This design was run with a modified .lib file in place of the original IHP SG13G2 PDK's. Gate delays, capacitances and power were changed (see the excerpt below), so these are not the results of the original IHP SG13G2. The PDK's .lef, .gds and wire RC files are unchanged.

<file path="src/rtl/countdown_timer.sv">
// countdown_timer: loadable down-counter with start/pause/resume control and optional auto-reload
// Ports:
//   clock       rising-edge clock
//   reset_n     asynchronous active-low reset
//   load        capture load_value into count and the reload register, abort any run
//   load_value  duration to load (WIDTH bits)
//   start       start from IDLE (when count != 0) or resume from PAUSED
//   pause       suspend counting while running
//   count       registered remaining count
//   busy        high while running or paused
//   done        one-cycle pulse when the count expires
module countdown_timer #(
  parameter int WIDTH  = 4,
  parameter bit RELOAD = 1'b0
) (
  input  logic             clock,
  input  logic             reset_n,
  input  logic             load,
  input  logic [WIDTH-1:0] load_value,
  input  logic             start,
  input  logic             pause,
  output logic [WIDTH-1:0] count,
  output logic             busy,
  output logic             done
);
  typedef enum logic [1:0] {IDLE, RUN, PAUSED} state_t;
  state_t state, state_nxt;
  logic [WIDTH-1:0] reload_reg, count_nxt;
  logic done_nxt;
  logic expire, rearm;
  always_ff @(posedge clock or negedge reset_n) begin
    if (!reset_n) begin
      state      <= IDLE;
      count      <= '0;
      reload_reg <= '0;
      done       <= 1'b0;
    end else begin
      state <= state_nxt;
      count <= count_nxt;
      done  <= done_nxt;
      if (load) reload_reg <= load_value;
    end
  end
  // expire: the decrementing edge that takes the count to zero
  assign expire = (state == RUN) && !load && !pause && (count == WIDTH'(1));
  // a zero reload value never re-arms, so RUN is never held at zero
  assign rearm  = RELOAD && (reload_reg != '0);
  always_comb begin
    state_nxt = state;
    count_nxt = count;
    done_nxt  = expire;
    if (load) begin
      state_nxt = IDLE;
      count_nxt = load_value;
    end else begin
      case (state)
        IDLE:    state_nxt = (start && count != '0) ? RUN : IDLE;
        RUN: begin
          state_nxt = pause ? PAUSED : (expire && !rearm) ? IDLE : RUN;
          count_nxt = pause ? count : expire ? (rearm ? reload_reg : '0) : count - WIDTH'(1);
        end
        PAUSED:  state_nxt = start ? RUN : PAUSED;
        default: state_nxt = IDLE;
      endcase
    end
  end
  always_comb busy = (state != IDLE);
endmodule

</file>
<file path="config.mk">
export PLATFORM = ihp-sg13g2
export DESIGN_NAME = countdown_timer
export DESIGN_NICKNAME = d
export VERILOG_FILES = /design/src/rtl/countdown_timer.sv
export SDC_FILE = /design/constraint.sdc
export NUM_CORES = 1
export LEC_CHECK = 0
export ABC_AREA = 1
export BUFFER_PORTS_ARGS = -buffer_cell sg13g2_buf_2
export CORE_AREA = 18 18 81 84
export DETAILED_ROUTE_END_ITERATION = 10
export DIE_AREA = 0 0 99 102
export LIB_FILES = /design/modified/sg13g2_stdcell_typ_1p20V_25C.lib
export PLACE_DENSITY_LB_ADDON = 0.1
export SLEW_MARGIN = 15
export SYNTH_ARGS = -nofsm -noshare
export SYNTH_HDL_FRONTEND = slang
export SYNTH_SLANG_ARGS = --single-unit
</file>
<file path="constraint.sdc">
create_clock -name clock -period 1.84 [get_ports clock]
set_input_delay 0.092 -clock clock [delete_from_list [all_inputs] [get_ports clock]]
set_output_delay 0.092 -clock clock [all_outputs]
set_load 0.1 [all_outputs]
</file>
<file path="ihp-sg13g2_excerpts/config.mk">
# From ihp-sg13g2/config.mk (excerpt)
# The design's config.mk overrides what is set with ?=.
export DONT_USE_CELLS += \
sg13g2_lgcp_1 \
sg13g2_sighold \
sg13g2_slgcp_1 \
sg13g2_dfrbp_2
export MIN_ROUTING_LAYER    ?= Metal2
export MAX_ROUTING_LAYER    ?= Metal5
</file>
<file path="ihp-sg13g2_excerpts/tech.lef">
# From ihp-sg13g2/lef/sg13g2_tech.lef (excerpt)
LAYER Metal2
  TYPE ROUTING ;
  DIRECTION VERTICAL ;
  PITCH 0.48 ;
  WIDTH 0.20 ;
END Metal2
LAYER Metal3
  TYPE ROUTING ;
  DIRECTION HORIZONTAL ;
  PITCH 0.42 ;
  WIDTH 0.20 ;
END Metal3
LAYER Metal4
  TYPE ROUTING ;
  DIRECTION VERTICAL ;
  PITCH 0.48 ;
  WIDTH 0.20 ;
END Metal4
LAYER Metal5
  TYPE ROUTING ;
  DIRECTION HORIZONTAL ;
  PITCH 0.42 ;
  WIDTH 0.20 ;
END Metal5
# From ihp-sg13g2/lef/sg13g2_stdcell.lef (excerpt)
SITE CoreSite
  CLASS CORE ;
  SIZE 0.48 BY 3.78 ;
END CoreSite
</file>
<file path="ihp-sg13g2_excerpts/setRC.tcl">
# From ihp-sg13g2/setRC.tcl (excerpt)
# Resistance in kohm and capacitance in pF, per um of wire. Final timing uses extracted values instead.
set_layer_rc -layer Metal2 -resistance 2.53519E-03 -capacitance 1.69121E-04
set_layer_rc -layer Metal3 -resistance 1.54329E-03 -capacitance 1.82832E-04
set_layer_rc -layer Metal4 -resistance 6.31424E-04 -capacitance 1.66454E-04
set_layer_rc -layer Metal5 -resistance 6.84051E-04 -capacitance 8.57431E-05
set_wire_rc -signal -resistance 2.07259E-03 -capacitance 1.73072E-04
set_wire_rc -clock -resistance 2.48603E-03 -capacitance 1.44812E-04
</file>
<file path="ihp-sg13g2_excerpts/modified/cells.lib">
/* modified .lib: these are not the original PDK's values */
/* Excerpt of the modified library that the flow read. It holds, for a selection of cell families,
   the type with the most total area after synthesis of run 1. Some cells of the worst setup path
   after synthesis of run 1 are included. Delay tables are given for some arcs of that path, cut to
   the rows and columns near its slews and loads. Further tables are examples, with their first few
   index points only. Other cells, attributes and tables are omitted. */
/* /design/modified/sg13g2_stdcell_typ_1p20V_25C.lib (modified) */
library (sg13g2_stdcell_typ_1p20V_25C) {
  delay_model : table_lookup;
  capacitive_load_unit (1,pf);
  leakage_power_unit : "1pW";
  time_unit : "1ns";
  voltage_unit : "1V";
  nom_voltage : 1.2;
  power_lut_template (POWER_7x7ds1) {
    variable_1 : input_transition_time;
    variable_2 : total_output_net_capacitance;
  }
  lu_table_template (TIMING_DELAY_7x7ds1) {
    variable_1 : input_net_transition;
    variable_2 : total_output_net_capacitance;
  }
  power_lut_template (passive_POWER_7x1ds1) {
    variable_1 : input_transition_time;
  }
  cell (sg13g2_buf_16) {
    area : 45.36;
    cell_leakage_power : 2452.14;
    pin (X) {
      direction : "output";
      function : "A";
      timing () {
        related_pin : "A";
        timing_sense : positive_unate;
        timing_type : combinational;
        cell_rise (TIMING_DELAY_7x7ds1) {
          index_1 ("0.0186, 0.0966");
          index_2 ("0.001, 0.3744");
          values ( \
            "0.0917901, 0.213105", \
            "0.15352, 0.276793" \
          );
        }
      }
      internal_power () {
        related_pin : "A";
        rise_power (POWER_7x7ds1) {
          index_1 ("0.0186, 0.0966");
          index_2 ("0.001, 0.3744");
          values ( \
            "0.0527382, 0.0586889", \
            "0.0519089, 0.0560392" \
          );
        }
      }
    }
    pin (A) {
      direction : "input";
      capacitance : 0.0148334;
      rise_capacitance : 0.0150821;
      fall_capacitance : 0.0145847;
    }
  }
  cell (sg13g2_dfrbpq_1) {
    area : 48.9888;
    cell_leakage_power : 495.201;
    pin (Q) {
      direction : "output";
      function : "IQ";
      timing () {
        related_pin : "CLK";
        timing_sense : non_unate;
        timing_type : rising_edge;
        cell_rise (TIMING_DELAY_7x7ds1) {
          index_1 ("0.0186, 0.0966");
          index_2 ("0.0648, 0.108, 0.18");
          values ( \
            "0.41756, 0.565792, 0.812772", \
            "0.464561, 0.612891, 0.860028" \
          );
        }
      }
    }
    pin (CLK) {
      direction : "input";
      capacitance : 0.00293586;
      rise_capacitance : 0.00314751;
      fall_capacitance : 0.00268893;
      internal_power () {
        rise_power (passive_POWER_7x1ds1) {
          index_1 ("0.0186, 0.0966, 0.174");
          values ( \
            "0.0122619, 0.0118332, 0.0118625" \
          );
        }
      }
    }
    pin (D) {
      direction : "input";
      capacitance : 0.0015048;
      rise_capacitance : 0.0014941;
      fall_capacitance : 0.0015155;
    }
    pin (RESET_B) {
      direction : "input";
      capacitance : 0.00539186;
      rise_capacitance : 0.00540239;
      fall_capacitance : 0.00538308;
    }
    ff (IQ,IQN) {
      clear : "RESET_B'";
      clocked_on : "CLK";
      next_state : "D";
    }
  }
  cell (sg13g2_inv_1) {
    area : 5.4432;
    cell_leakage_power : 59.223;
    pin (Y) {
      direction : "output";
      function : "!(A)";
      timing () {
        related_pin : "A";
        timing_sense : negative_unate;
        timing_type : combinational;
        cell_fall (TIMING_DELAY_7x7ds1) {
          index_1 ("0.174, 0.3294, 0.6408, 1.263");
          index_2 ("0.001, 0.0234, 0.039");
          values ( \
            "0.0877078, 0.264297, 0.341339", \
            "0.111304, 0.352942, 0.452327", \
            "0.143665, 0.48388, 0.618542", \
            "0.186041, 0.665435, 0.85806" \
          );
        }
      }
    }
    pin (A) {
      direction : "input";
      capacitance : 0.0029248;
      rise_capacitance : 0.00297758;
      fall_capacitance : 0.00287202;
    }
  }
  cell (sg13g2_nand2_1) {
    area : 7.2576;
    cell_leakage_power : 144.617;
    pin (Y) {
      direction : "output";
      function : "!(A*B)";
      timing () {
        related_pin : "A";
        timing_sense : negative_unate;
        timing_type : combinational;
        cell_rise (TIMING_DELAY_7x7ds1) {
          index_1 ("0.0186, 0.0966, 0.174");
          index_2 ("0.001, 0.0234");
          values ( \
            "0.0286247, 0.109444", \
            "0.0550691, 0.163186", \
            "0.0682659, 0.205768" \
          );
        }
        cell_fall (TIMING_DELAY_7x7ds1) {
          index_1 ("0.0186, 0.0966");
          index_2 ("0.001, 0.0234, 0.039");
          values ( \
            "0.0379881, 0.156419, 0.236733", \
            "0.0666933, 0.208655, 0.290023" \
          );
        }
      }
      timing () {
        related_pin : "B";
        timing_sense : negative_unate;
        timing_type : combinational;
        cell_rise (TIMING_DELAY_7x7ds1) {
          index_1 ("0.0186, 0.0966, 0.174, 0.3294");
          index_2 ("0.001, 0.0234");
          values ( \
            "0.0333637, 0.113699", \
            "0.0658181, 0.168176", \
            "0.0830818, 0.211806", \
            "0.105905, 0.280162" \
          );
        }
      }
      internal_power () {
        related_pin : "B";
        rise_power (POWER_7x7ds1) {
          index_1 ("0.0186, 0.0966");
          index_2 ("0.001, 0.0234, 0.039");
          values ( \
            "0.00195651, 0.00210449, 0.00207974", \
            "0.0018035, 0.00196796, 0.00197317" \
          );
        }
      }
    }
    pin (A) {
      direction : "input";
      capacitance : 0.00303023;
      rise_capacitance : 0.00307402;
      fall_capacitance : 0.00298643;
    }
    pin (B) {
      direction : "input";
      capacitance : 0.00312703;
      rise_capacitance : 0.00325083;
      fall_capacitance : 0.00300321;
    }
  }
  cell (sg13g2_nor3_1) {
    area : 9.072;
    cell_leakage_power : 144.528;
    pin (Y) {
      direction : "output";
      function : "!(A+B+C)";
      timing () {
        related_pin : "A";
        timing_sense : negative_unate;
        timing_type : combinational;
        cell_rise (TIMING_DELAY_7x7ds1) {
          index_1 ("0.0186, 0.0966");
          index_2 ("0.001, 0.0234");
          values ( \
            "0.0959583, 0.344503", \
            "0.127925, 0.37873" \
          );
        }
      }
    }
    pin (A) {
      direction : "input";
      capacitance : 0.0030712;
      rise_capacitance : 0.00302953;
      fall_capacitance : 0.00311286;
    }
    pin (B) {
      direction : "input";
      capacitance : 0.00308271;
      rise_capacitance : 0.0030729;
      fall_capacitance : 0.00309252;
    }
    pin (C) {
      direction : "input";
      capacitance : 0.00295674;
      rise_capacitance : 0.0030357;
      fall_capacitance : 0.00287777;
    }
  }
  cell (sg13g2_o21ai_1) {
    area : 9.072;
    cell_leakage_power : 221.62;
    pin (Y) {
      direction : "output";
      function : "!((A1+A2)*B1)";
      timing () {
        related_pin : "A1";
        timing_sense : negative_unate;
        timing_type : combinational;
        cell_rise (TIMING_DELAY_7x7ds1) {
          index_1 ("0.0186, 0.0966, 0.174");
          index_2 ("0.001, 0.0234");
          values ( \
            "0.101599, 0.339913", \
            "0.144929, 0.389169", \
            "0.173104, 0.431323" \
          );
        }
      }
    }
    pin (A1) {
      direction : "input";
      capacitance : 0.00300068;
      rise_capacitance : 0.00308312;
      fall_capacitance : 0.00291824;
    }
    pin (A2) {
      direction : "input";
      capacitance : 0.00297313;
      rise_capacitance : 0.00313951;
      fall_capacitance : 0.00280676;
    }
    pin (B1) {
      direction : "input";
      capacitance : 0.00285657;
      rise_capacitance : 0.00293666;
      fall_capacitance : 0.00277648;
    }
  }
  cell (sg13g2_xnor2_1) {
    area : 14.5152;
    cell_leakage_power : 227.877;
    pin (Y) {
      direction : "output";
      function : "!(A^B)";
      timing () {
        related_pin : "A";
        timing_sense : non_unate;
        timing_type : combinational;
        cell_rise (TIMING_DELAY_7x7ds1) {
          index_1 ("0.0186, 0.0966, 0.174");
          index_2 ("0.001, 0.0234");
          values ( \
            "0.0712589, 0.244204", \
            "0.107339, 0.286344", \
            "0.129752, 0.322741" \
          );
        }
      }
    }
    pin (A) {
      direction : "input";
      capacitance : 0.00607153;
      rise_capacitance : 0.00610738;
      fall_capacitance : 0.00603569;
    }
    pin (B) {
      direction : "input";
      capacitance : 0.00549537;
      rise_capacitance : 0.00551838;
      fall_capacitance : 0.00547237;
    }
  }
}
</file>
The following results are with the modified .lib, not the original.
; ---- After elaboration in Yosys (flattened, before gate mapping)
; Cells that the tools add are included.
[totals]
elab_cells = 29
reg_bits = 7
ram_bits = 0
output_inout_bits = 6
latch_bits = 0
rom_bits = 0
mem_count = 0
inputBits = 9
[classes]
n_mux = 10
multipliers = 0
div_mod_pow = 0
n_lt_le_gt_ge = 0
n_bitwise = 0
shift = 0
add_sub_neg = 1
n_eq_ne = 4
n_reduce_logical = 11
[op_table]
columns = op, n
row1 = $mux 4, 4
row2 = $mux 2, 3
row3 = $pmux 2 s3, 1
row4 = $eq 4x1->1 const B, 1
row5 = $logic_and 1x1->1, 4
row6 = $reduce_bool 2->1, 2
row7 = $reduce_bool 4->1, 1
row8 = $sub 4x1->4 const B, 1
row9 = $eq 2x1->1 const B, 1
row10 = $eq 2x2->1 const B, 1
row11 = $logic_not 1->1, 2
row12 = $logic_not 2->1, 1
row13 = $mux 1, 2
row14 = $ne 2x2->1 const B, 1
row15 = $reduce_and 2->1, 1

; ---- Depth between registers and ports, before layout
; Gate-level depths: netlist of run 1.
[depth]
depth_word = 8
ltp_mapped = 6
depth_no_buf = 6

; ---- Worst setup path after synthesis of run 1
; Ideal clock, no wire load.
[synth_timing]
path_kind = reg2reg
startpoint = register count[2]
endpoint = register count[3]
path_buffers = 0
arrival_time_ns = 1.259
path_slack_ns = 0.431
required_ns = 1.690
path_stages_with_launch = 7
synth_period_minus_slack_ns = 1.409
setup_ns = 0.150
path_cell_list = dfrbpq_1 inv_1 nand2_1 nand2_1 nand2_1 nand2_1 nand2_1
[synth_via]
elab_chain_len = 6
elab_cells_between_ends = 7
cone_classes = add/sub: 1 / eq/ne: 1 / mux: 4 / reduce/logical: 1
[synth_lines]
columns = item, line
row1 = "start, declared", 22  ; output logic [WIDTH-1:0] count,
row2 = "start signal, assigned", 39  ; count <= count_nxt;
row3 = branches (longest 2 deep; another with $sub 4x1->4), -
row4 = $mux 4 (*) (2 in a row), 60  ; count_nxt = pause ? count : expire ? (rearm ? reload_reg : '0) : count - WIDTH'(1);
row5 = $mux 4 (*), 56  ; case (state)
row6 = $mux 4 (*), 52  ; if (load) begin
; Mark *: on every way between the ends. The select of a mux whose other input is x is not followed.
; A chain may end at the register's enable or synchronous reset.

; ---- Worst setup path after layout of run 1
[layout_timing]
startpoint = register state[0]
endpoint = output port busy
[layout_via]
elab_chain_len = 1
[layout_lines]
columns = item, line
row1 = "start, declared", 27  ; state_t state, state_nxt;
row2 = "start signal, assigned", 38  ; state <= state_nxt;
row3 = $reduce_bool 2->1, 67  ; always_comb busy = (state != IDLE);
row4 = "end, declared", 23  ; output logic busy,
; No other way between the ends.

; ---- Cells and area after synthesis of run 1, for the excerpt's cell types
[synth_cells_by_type]
columns = cell_type, n, total_area_um2
row1 = dfrbpq_1, 7, 342.9
row2 = nand2_1, 17, 123.4
row3 = buf_16, 1, 45.4
row4 = nor3_1, 4, 36.3
row5 = xnor2_1, 2, 29.0
row6 = inv_1, 4, 21.8
row7 = o21ai_1, 1, 9.1
row8 = other types (10), 19, 190.5
row9 = total, 55, 798.3

; ---- Worst setup path after synthesis of run 1, arc by arc
; Ideal clock, no wire load.
[synth_launch]
path_kind = reg2reg
launch_clk_at_ns = 0.0000
[synth_arcs]
columns = cell_type, arc, edges, input_slew_ns, fanout, load_pF, cell_delay_ns, t_out_ns
row1 = dfrbpq_1, CLK to Q, rise to rise, 0.0000, 4, 0.1093, 0.5589, 0.5589
row2 = inv_1, A to Y, rise to fall, 0.5547, 4, 0.0152, 0.3324, 0.8913
row3 = nand2_1, B to Y, fall to rise, 0.2555, 1, 0.0031, 0.1092, 1.0005
row4 = nand2_1, A to Y, rise to fall, 0.0841, 1, 0.0030, 0.0743, 1.0748
row5 = nand2_1, A to Y, fall to rise, 0.1140, 1, 0.0031, 0.0686, 1.1434
row6 = nand2_1, A to Y, rise to fall, 0.0536, 1, 0.0030, 0.0624, 1.2058
row7 = nand2_1, B to Y, fall to rise, 0.0609, 1, 0.0015, 0.0530, 1.2588
[synth_path_end]
arrival_time_ns = 1.2588
required_ns = 1.6902
path_slack_ns = 0.4313

The following results are with the modified .lib, not the original.
==> results of run 1 <==
power groups by stage:
stage / Sequential, mW / Clock, mW / Combinational (mW)
floorplan: 0.292 / 0 / 0.0482
global placement: 0.259 / 0 / 0.105
detailed placement: 0.258 / 0 / 0.102
CTS: 0.253 / 0.0636 / 0.103
global route: 0.254 / 0.0720 / 0.110
finish: 0.253 / 0.0621 / 0.101
final timing paths:
path	endpoint	cells past startpoint	slack (ns)	start
worst max-delay path	busy	3	0.60	state[0]$_DFF_PN0_
worst min-delay path	count[2]$_DFFE_PN0P_	3	0.10	load_value[2]
worst max register to register	count[0]$_DFFE_PN0P_	5	0.83	state[1]$_DFF_PN0_
worst min register to register	count[2]$_DFFE_PN0P_	2	0.48	count[2]$_DFFE_PN0P_
max in group asynchronous	count[0]$_DFFE_PN0P_	1	1.59	reset_n
min in group asynchronous	count[2]$_DFFE_PN0P_	1	0.22	reset_n
metrics by stage:
| step | utilization, % | hold WS (ns) | cell area, µm² | std cells |
|---|---|---|---|---|
| 3_3_place_gp | 21.9 | 0.379 | 880 | 68 |
| 3_5_place_dp | 21.9 | 0.382 | 880 | 68 |
| 6_report | 22.8 | 0.100 | 913 | 72 |
| 5_1_grt | 22.8 | 0.100 | 913 | 72 |
| 2_1_floorplan | - | 0.212 | 798 | 55 |
| 4_1_cts | 22.8 | 0.0967 | 913 | 72 |
tightest hold or removal path: stages:
cell and delay [ns]:
buf_2 0.09, nand2_1 0.05, nand3_1 0.09
state kept, by name, summed over array words and instances (netlist names):
signal,cells
count,4
state,2
done,1
layout make-up:
cell class                      instances  share of cell area [%]
Multi-Input combinational cell         40                    39.4
Clock inverter                          1                   0.596
Inverter                                7                    5.57
Sequential cell                         7                    37.6
Timing Repair Buffer                   14                    13.9
Clock buffer                            3                    2.98
placed cells by master (no fill, tap or decap):
cell type	n
nand2_1	17
buf_2	17
nand3_1	8
dfrbpq_1	7
inv_1	5
nor3_1	4
inv_4	2
nand4_1	2
xnor2_1	2
nand3b_1	1
inv_2	1
nor2_1	1
nand2_2	1
nor3_2	1
nor2_2	1
o21ai_1	1
nor2b_1	1
cells by family (layout without fill, tap and decap cells):
logic type	after synthesis	count (layout)	synth area share [%]
buffers and inverters	8	25	12.0
flip-flops	7	7	43.0
AND/OR/NAND/NOR	37	37	40.2
AO/OA/AOI/OAI	1	1	1.14
XOR/XNOR	2	2	3.64
routing by layer:
metal,vias to the layer above,track usage [%],share of wire (%)
Metal3,2,3.83,40
Metal1,218,-,-
Metal2,170,6.16,59
Metal4,0,0,0.19
Metal5,-,0,0
==> run metrics, run 1 <==
Design Power roughly 420 µW; Layout area overhead 14.3%; first-pass detailed-route iteration total 2; Final #Nets 82; CP max stage delay 0.36 ns; initial DRC count 19; Setup WS pre-CTS between 0.8 and 0.9 ns; DR vias/cell roughly 5.4; Synth top area share between 40 and 50%; kind of critical path reg -> out; footprint of the multi-input gates between 300 and 400 µm²; clock sink count 7; CP endpoint kind primary output; Seq cells post-synth 7; Largest delay share family, worst path buffers and inverters; vias in the first global route around 410; # Taps 0; worst slew pin tran 0.350 ns; post-synthesis cell area ~800 µm²; status finished clean; Power Dens Cells roughly 460 nW/µm²; DRT Wirelength approximately 1600 µm; sequential share of power 60.8%; first-pass GRT wire length roughly 2600 µm; Initial Util between 10% and 20%; ratio of cells with drive above 1 in the final layout a little under a third; WP buf/inv 2; post-layout min period 1.24 ns; top_reg_cell synth dfrbpq_1; number of max-fanout violations in the final report 0; cell type with the largest total area after synthesis dfrbpq_1; Clock Latency Late Sink roughly 0.26 ns; post-synth cell types 17; CTS clk-pin slew, worst paths about 0.080 ns; DP Wirelength about 1300 µm; total negative slack 0 ns; Clk pwr share about 15%; fill count approximately 300; critical path fanouts, max 4; worst setup margin ~0.60 ns; die area ~10,000 µm²; Metal3 Routed Length around 640 µm; IO Port Bufs 14; Max-cap violations 0; Ys Warns 1; clk root buf buf_2; Synth area leaders dfrbpq_1, nand2_1, nand3_1, buf_16, nor3_1; unrepaired setup endpoints after global routing no; hold crit path type in -> reg; CTS Buf Count 3; initial antenna violation count 0; Gate power share between 20% and 30%; largest net degree at the start of global routing 9; gr usage total 2.44%; VDD IR max 0.922 mV; CTS tree built; Worst EP required 1.75 ns; # DRC 0; worst path arrival time ~1.1 ns; Switching Fraction approximately 30%; maximum clock rate a little over 800 MHz; part of the cycle the worst path needs 67.1%; Synth Instances between 50 and 60; Max Transition Viols Final 0; Antenna Cells 0; Crit-path slowest cell buf_2; total gr overflow 0; Die Ht about 100 µm; deepest clock path buffer count 2; post-route ant nets 0; P_sw 124 µW; CTS Hold Bufs 0; Vias ~400; Synth Net Count 64; # setup viols final 0; Hold Fails Final Rpt 0; Metal2 wire length around 930 µm; clk_skew 0.00339 ns; synth cell count leaders nand2_1, nand3_1, dfrbpq_1, inv_1, nor3_1; setup bufs post-CTS 0; CP Cell Sequence inv_1, nand2_1, buf_2; Int Power a little under 300 µW; sequential cell area 343 µm²; most common cell in the synthesized netlist nand2_1; relative slew slack about 86%; Startpoint Class flip-flop; Metal4 wire length roughly 3 µm; die width slightly below 100 µm; leakage ~260 nW; row count 17; RD Place Congestion approximately 0.46; core box area 4010 µm²; sequential share of the synthesized area between 40% and 50%; Avg WL per Cell between 20 and 25 µm; Post-CTS Resized 0; IO Count 15; H-tree depth 1; syn avg cell area between 10 and 15 µm²
No activity file was read; power rests on OpenSTA's default activity.
==> inputs of run 2 (changes only) <==
==> constraint.sdc (replaced) <==
create_clock -name clock -period 1 [get_ports clock]
set_input_delay 0.05 -clock clock [delete_from_list [all_inputs] [get_ports clock]]
set_output_delay 0.05 -clock clock [all_outputs]
set_load 0.1 [all_outputs]
The following results are with the modified .lib, not the original.
==> run 2 against run 1 <==
  * Die area is the same
  * Global-route usage rose by 0.45 points
  * Combinational power rose by 130%
  * Critical path depth is the same
  * Hold slack worse by 0.055 ns
  * Final cell count increased by 8.3%
  * Sequential power rose by 89%
  * Clock skew is 0.011 ns higher
  * First-iteration DRC count rose to 3.1 times the previous value
  * Setup slack got worse by 0.60 ns
  * Register-to-register slack worse by 0.82 ns
==> run metrics, run 2 (same netlist as run 1, synthesis figures left out) <==
die width 99 µm (unchanged); CTS tree built; DR vias/cell 5.33 (-1.5%); worst setup margin 0.00269 ns (-0.602 ns); commonest non-fill, non-tap cell in the layout nand2_1; Vias 416 (+6.7%); CP endpoint kind primary output; vias in the first global route 447 (+9.6%); Worst EP required 0.95 ns (-0.80 ns); number of max-fanout violations in the final report 0 (unchanged); critical path fanouts, max 4 (unchanged); # setup viols final 0 (unchanged); Final #Nets 88 (+7.3%); core box area 4010 µm² (unchanged); Avg WL per Cell 23.7 µm (+8.4%); max reg flops 4 (unchanged); CTS clk-pin slew, worst paths 0.10 ns (+0.02 ns); CP Cell Sequence inv_4, nand2_2, buf_16; initial DRC count 58 (+39); clock sink count 7 (unchanged); part of the cycle the worst path needs between 90% and 100%; Power Dens Cells 770 nW/µm² (+69%); maximum clock rate 1000 MHz; Antenna Cells 0 (unchanged); IO Port Bufs 14 (unchanged); Largest regs count: 4 flops, state: 2 flops, done: 1 flops; row count 17 (unchanged); global routing's busiest layer Metal2; Design Power 830 µW (+99%); Setup WS pre-CTS 0.00503 ns (-0.847 ns); hold crit path type in -> reg; footprint of the multi-input gates 381 µm² (+6.1%); clk root buf buf_2; Hold Fails Final Rpt 0 (unchanged); ratio of cells with drive above 1 in the final layout 47.4% (+15 points); leakage 252 nW (-3.6%); post-route ant nets 0 (unchanged); clk_skew 0.0142 ns (+0.0108 ns); Initial Util 19.9% (unchanged); sequential cell area 354 µm² (+3.2%); DRT Wirelength 1850 µm (+17%); fill count 292 (-1.4%); worst path arrival time 0.95 ns (-0.19 ns); post-layout min period about 1 ns; CP max stage delay 0.30 ns (-0.06 ns); kind of critical path reg -> out; gr usage total 2.89% (+0.45 points); CTS Hold Bufs 0 (unchanged); Die Ht 102 µm (unchanged); VDD IR max 3.60 mV (+290%); DP Wirelength 1410 µm (+7.5%); GRT Metal2 Usage 6.96% (+0.80 points); CTS Buf Count 3 (unchanged); first-pass detailed-route iteration total 3 (+1); largest net degree at the start of global routing 8 (-1); Layout area overhead 35.0%; total gr overflow 0 (unchanged); status finished clean; Max-cap violations 0 (unchanged); Largest Register count; most frequent cells in the layout nand2_1, buf_2, nand3_1; H-tree depth 1 (unchanged); Crit-path slowest cell dfrbpq_2; grt Metal3 use 4.79% (+0.97 points); IO Count 15 (unchanged); # DRC 0 (unchanged); first-pass GRT wire length 2980 µm (+13%); unrepaired setup endpoints after global routing yes; worst slew pin tran 0.352 ns (+0.00191 ns); Clock Latency Late Sink 0.27 ns (about the same); Startpoint Class flip-flop; Final Hold Slack 0.0453 ns (-0.0551 ns); setup slack, reg-to-reg 0.01 ns (-0.82 ns); Metal4 Usage GRT 0% (unchanged); initial antenna violation count 0 (unchanged); die area 10,100 µm² (unchanged); # Taps 0 (unchanged); RD Place Congestion 0.455 (unchanged); Max Transition Viols Final 0 (unchanged); relative slew slack 86.0% (about the same); deepest clock path buffer count 2 (unchanged)
run 2: metrics by stage:
step | util, % | instance area, µm² | cells | TNS (ns)
after floorplan | - | 820 | 55 | -0.114
after global placement | 22.7 | 909 | 69 | 0
after detailed placement | 22.7 | 909 | 69 | 0
after CTS | 25.6 | 1030 | 76 | -0.0536
after global routing | 26.9 | 1080 | 78 | -0.451
final | 26.9 | 1080 | 78 | 0
run 2: worst paths after layout:
| path | start | end | depth (start not counted) |
|---|---|---|---|
| setup / recovery | state[0]$_DFF_PN0_ | busy | 3 |
| hold / removal | load_value[0] | count[0]$_DFFE_PN0P_ | 3 |
| setup reg to reg | state[1]$_DFF_PN0_ | count[1]$_DFFE_PN0P_ | 5 |
| hold reg to reg | count[2]$_DFFE_PN0P_ | count[2]$_DFFE_PN0P_ | 2 |
| max in group asynchronous | reset_n | done$_DFF_PN0_ | 1 |
| min in group asynchronous | reset_n | state[0]$_DFF_PN0_ | 1 |
run 2: power breakdown:
| part | internal, mW | switching (mW) | total [mW] |
|---|---|---|---|
| Clock | 0.0448 | 0.0744 | 0.119 |
| Combinational | 0.0777 | 0.154 | 0.231 |
| Sequential | 0.454 | 0.0250 | 0.479 |
run 2: layout make-up:
type                       instances  area share, %
clock inverter                     1          0.505
multi-input combinational         40           35.4
inverter                           7           5.89
sequential                         7           32.8
clock buffer                       3           2.53
timing repair buffer              20           22.9
run 2: critical path: cells and delay by family (launching register included):
kind                   cells  cell delay [ns]
flip-flops                 1             0.30
AND/OR/NAND/NOR            1             0.11
buffers and inverters      2             0.26
run 2: timing repair:
| item | in CTS | in global routing |
|---|---|---|
| endpoints found under the setup margin | 6 | 11 |
| setup buffers | 3 | 2 |
| pin swaps | 4 | 5 |
| gates resized for setup | 11 | 6 |
run 2: layer usage:
metal   share of wire [%]  routed length (µm)
Metal2                 54                 999
Metal3                 46                 846
Metal4                  0                   0
Metal5                  0                   0
==> inputs of run 3 (changes only) <==
--- a/config.mk
+++ b/config.mk
@@ -11,7 +11,7 @@
 export DETAILED_ROUTE_END_ITERATION = 10
 export DIE_AREA = 0 0 99 102
 export LIB_FILES = /design/modified/sg13g2_stdcell_typ_1p20V_25C.lib
-export PLACE_DENSITY_LB_ADDON = 0.1
+export PLACE_DENSITY = 0.44
 export SLEW_MARGIN = 15
 export SYNTH_ARGS = -nofsm -noshare
 export SYNTH_HDL_FRONTEND = slang
The following results are with the modified .lib, not the original.
==> run 3 against run 2 <==
  * The flow now finishes with violations (negative setup slack)
  * Clock-buffer cell count unchanged
  * Final cell count shrank 2.6%
  * Non-clock buffer count decreased by 2
  * Total power shrank 2.4%
  * Largest cell class unchanged
  * Clock power about the same
==> run metrics, run 3 (same netlist as run 1, synthesis figures left out) <==
Max Transition Viols Final 0 (unchanged); Avg WL per Cell 22.5 µm (-5.0%); Design Power 810 µW (-2.4%); Clk pwr share 14.5% (about the same); # DRC 0 (unchanged); Hold Crit Start load_value[2]; RD Place Congestion 0.472 (+3.8%); failing checks negative setup slack; # Taps 0 (unchanged); Max-cap violations 0 (unchanged); hold crit path type in -> reg; Worst R2R End count[0]$_DFFE_PN0P_; Power Dens Cells 789 nW/µm² (+2.4%); number of max-fanout violations in the final report 0 (unchanged); first-pass GRT wire length 2760 µm (-7.5%); H-tree depth 1 (unchanged); post-layout util 25.6% (-1.3 points); clock sink count 7 (unchanged); P_sw 242 µW (-4.3%); setup slack, reg-to-reg -0.02 ns (-0.03 ns); leakage 255 nW (+1.4%); fill count 288 (-1.4%); DP Wirelength 1320 µm (-6.3%); worst path arrival time 1.13 ns (+0.18 ns); Worst EP required 1.11 ns (+0.16 ns); Largest regs count: 4 flops, state: 2 flops, done: 1 flops; Switching Fraction 29.9% (-0.59 points); DR vias/cell 5.24 (-1.8%); post-route ant nets 0 (unchanged); VDD IR max 16.6 mV (+360%); total gr overflow 0 (unchanged); status complete, but fails checks; Gate power share 26.5% (-1.4 points); first-pass detailed-route iteration total 6 (+3); Setup WS pre-CTS -0.0341 ns (-0.0391 ns); core box area 4010 µm² (unchanged); gr usage total 2.68% (-0.21 points); # setup viols final 1 (+1); most frequent cells in the layout nand2_1, buf_2, nand3_1; CTS tree built; CP endpoint kind flip-flop; Initial Util 19.9% (unchanged); unrepaired setup endpoints after global routing yes; initial antenna violation count 0 (unchanged); kind of critical path reg -> reg; Int Power 568 µW (-1.5%); post-layout min period 1.02 ns (+0.0194 ns); reg-to-reg critical path startpoint state[1]$_DFF_PN0_; IO Port Bufs 14 (unchanged); Startpoint Class flip-flop; Worst Hold End count[2]$_DFFE_PN0P_; die width 99 µm (unchanged); clk_skew 0.0159 ns (+0.00166 ns); initial DRC count 36 (-38%); relative slew slack 86.1% (+0.095 points); Vias 398 (-4.3%); r2r worst-path depth 5 (unchanged); Layout area overhead 28.6%; Hold Fails Final Rpt 0 (unchanged); Final #Nets 86 (-2.3%); clk root buf buf_2; row count 17 (unchanged); worst setup margin -0.0167 ns (-0.0194 ns); largest net degree at the start of global routing 9 (+1); CTS clk-pin slew, worst paths 0.10 ns (about the same); critical path fanouts, max 5 (+1); part of the cycle the worst path needs 102% (+1.9 points); commonest non-fill, non-tap cell in the layout nand2_1; Clock Latency Late Sink 0.27 ns (about the same); IO Count 15 (unchanged); DRT Wirelength 1710 µm (-7.4%); max reg flops 4 (unchanged); vias in the first global route 428 (-4.3%); worst slew pin tran 0.350 ns (-0.00238 ns); deepest clock path buffer count 2 (unchanged); CTS Hold Bufs 0 (unchanged); Antenna Cells 0 (unchanged); CTS Buf Count 3 (unchanged); ratio of cells with drive above 1 in the final layout 44.7% (-2.7 points); Largest Register count; Die Ht 102 µm (unchanged); die area 10,100 µm² (unchanged); hold depth 3 (unchanged); sequential share of power 58.9% (+1.2 points); maximum clock rate 984 MHz (-1.9%)
[run 3: cell count changes in the layout (fill, tap and decap cells not counted), sizes merged]
cell | previous run | this run
buf | 23 | 21
[run 3: power by group through the flow]
| stage | sequential [mW] | combinational (mW) | clock (mW) |
|---|---|---|---|
| floorplan | 0.548 | 0.0898 | 0 |
| global placement | 0.484 | 0.191 | 0 |
| detailed placement | 0.485 | 0.191 | 0 |
| CTS | 0.476 | 0.207 | 0.124 |
| global route | 0.480 | 0.233 | 0.141 |
| finish | 0.477 | 0.215 | 0.118 |
[run 3: area by class of cell]
cell class | instances | area, µm² | area share [%]
clock inverters | 1 | 5.44 | 0.530
flip-flops and latches | 7 | 354 | 34.5
multi-input cells | 40 | 370 | 36.0
inverters | 7 | 59.9 | 5.83
repair buffers | 18 | 210 | 20.5
clock buffers | 3 | 27.2 | 2.65
[run 3: worst max-delay path, cell delays in order, from the launching register on]
cell      delay, ns
dfrbpq_2       0.28
inv_4          0.07
nand2_2        0.08
nor3_2         0.23
nand2_1        0.13
nand3_1        0.07
[run 3: worst max path at each step]
stage,start,to,depth (start not counted)
final,state[1]$_DFF_PN0_,count[0]$_DFFE_PN0P_,5
after global routing,state[1]$_DFF_PN0_,count[0]$_DFFE_PN0P_,5
after CTS,state[1]$_DFF_PN0_,count[0]$_DFFE_PN0P_,5
after detailed placement,state[1]$_DFF_PN0_,count[0]$_DFFE_PN0P_,5
after global placement,state[1]$_DFF_PN0_,count[3]$_DFFE_PN0P_,5
after floorplan,count[0]$_DFFE_PN0P_,state[0]$_DFF_PN0_,5
[run 3: stage by stage]
| step | instances | instance area (µm²) | setup TNS, ns | hold WS (ns) |
|---|---|---|---|---|
| final | 76 | 1030 | -0.0167 | 0.0601 |
| after global routing | 76 | 1030 | -0.480 | 0.0414 |
| after global placement | 68 | 902 | -0.0239 | 0.350 |
| after floorplan | 55 | 820 | -0.114 | 0.170 |
| after CTS | 74 | 987 | -0.250 | 0.0477 |
| after detailed placement | 68 | 902 | -0.0729 | 0.350 |
[run 3: repair_timing]
| action | 4_1_cts | 5_1_grt |
|---|---|---|
| endpoints found under the hold margin | 0 | 0 |
| setup buffers | 2 | 2 |
| gates resized for setup | 8 | 4 |
| endpoints found under the setup margin | 9 | 10 |
| pin swaps | 6 | 2 |
[run 3: routing by layer]
metal	routed length, µm	GRT usage (%)
Metal2	881	5.83
Metal3	805	4.94
Metal4	21	0
Metal5	0	0
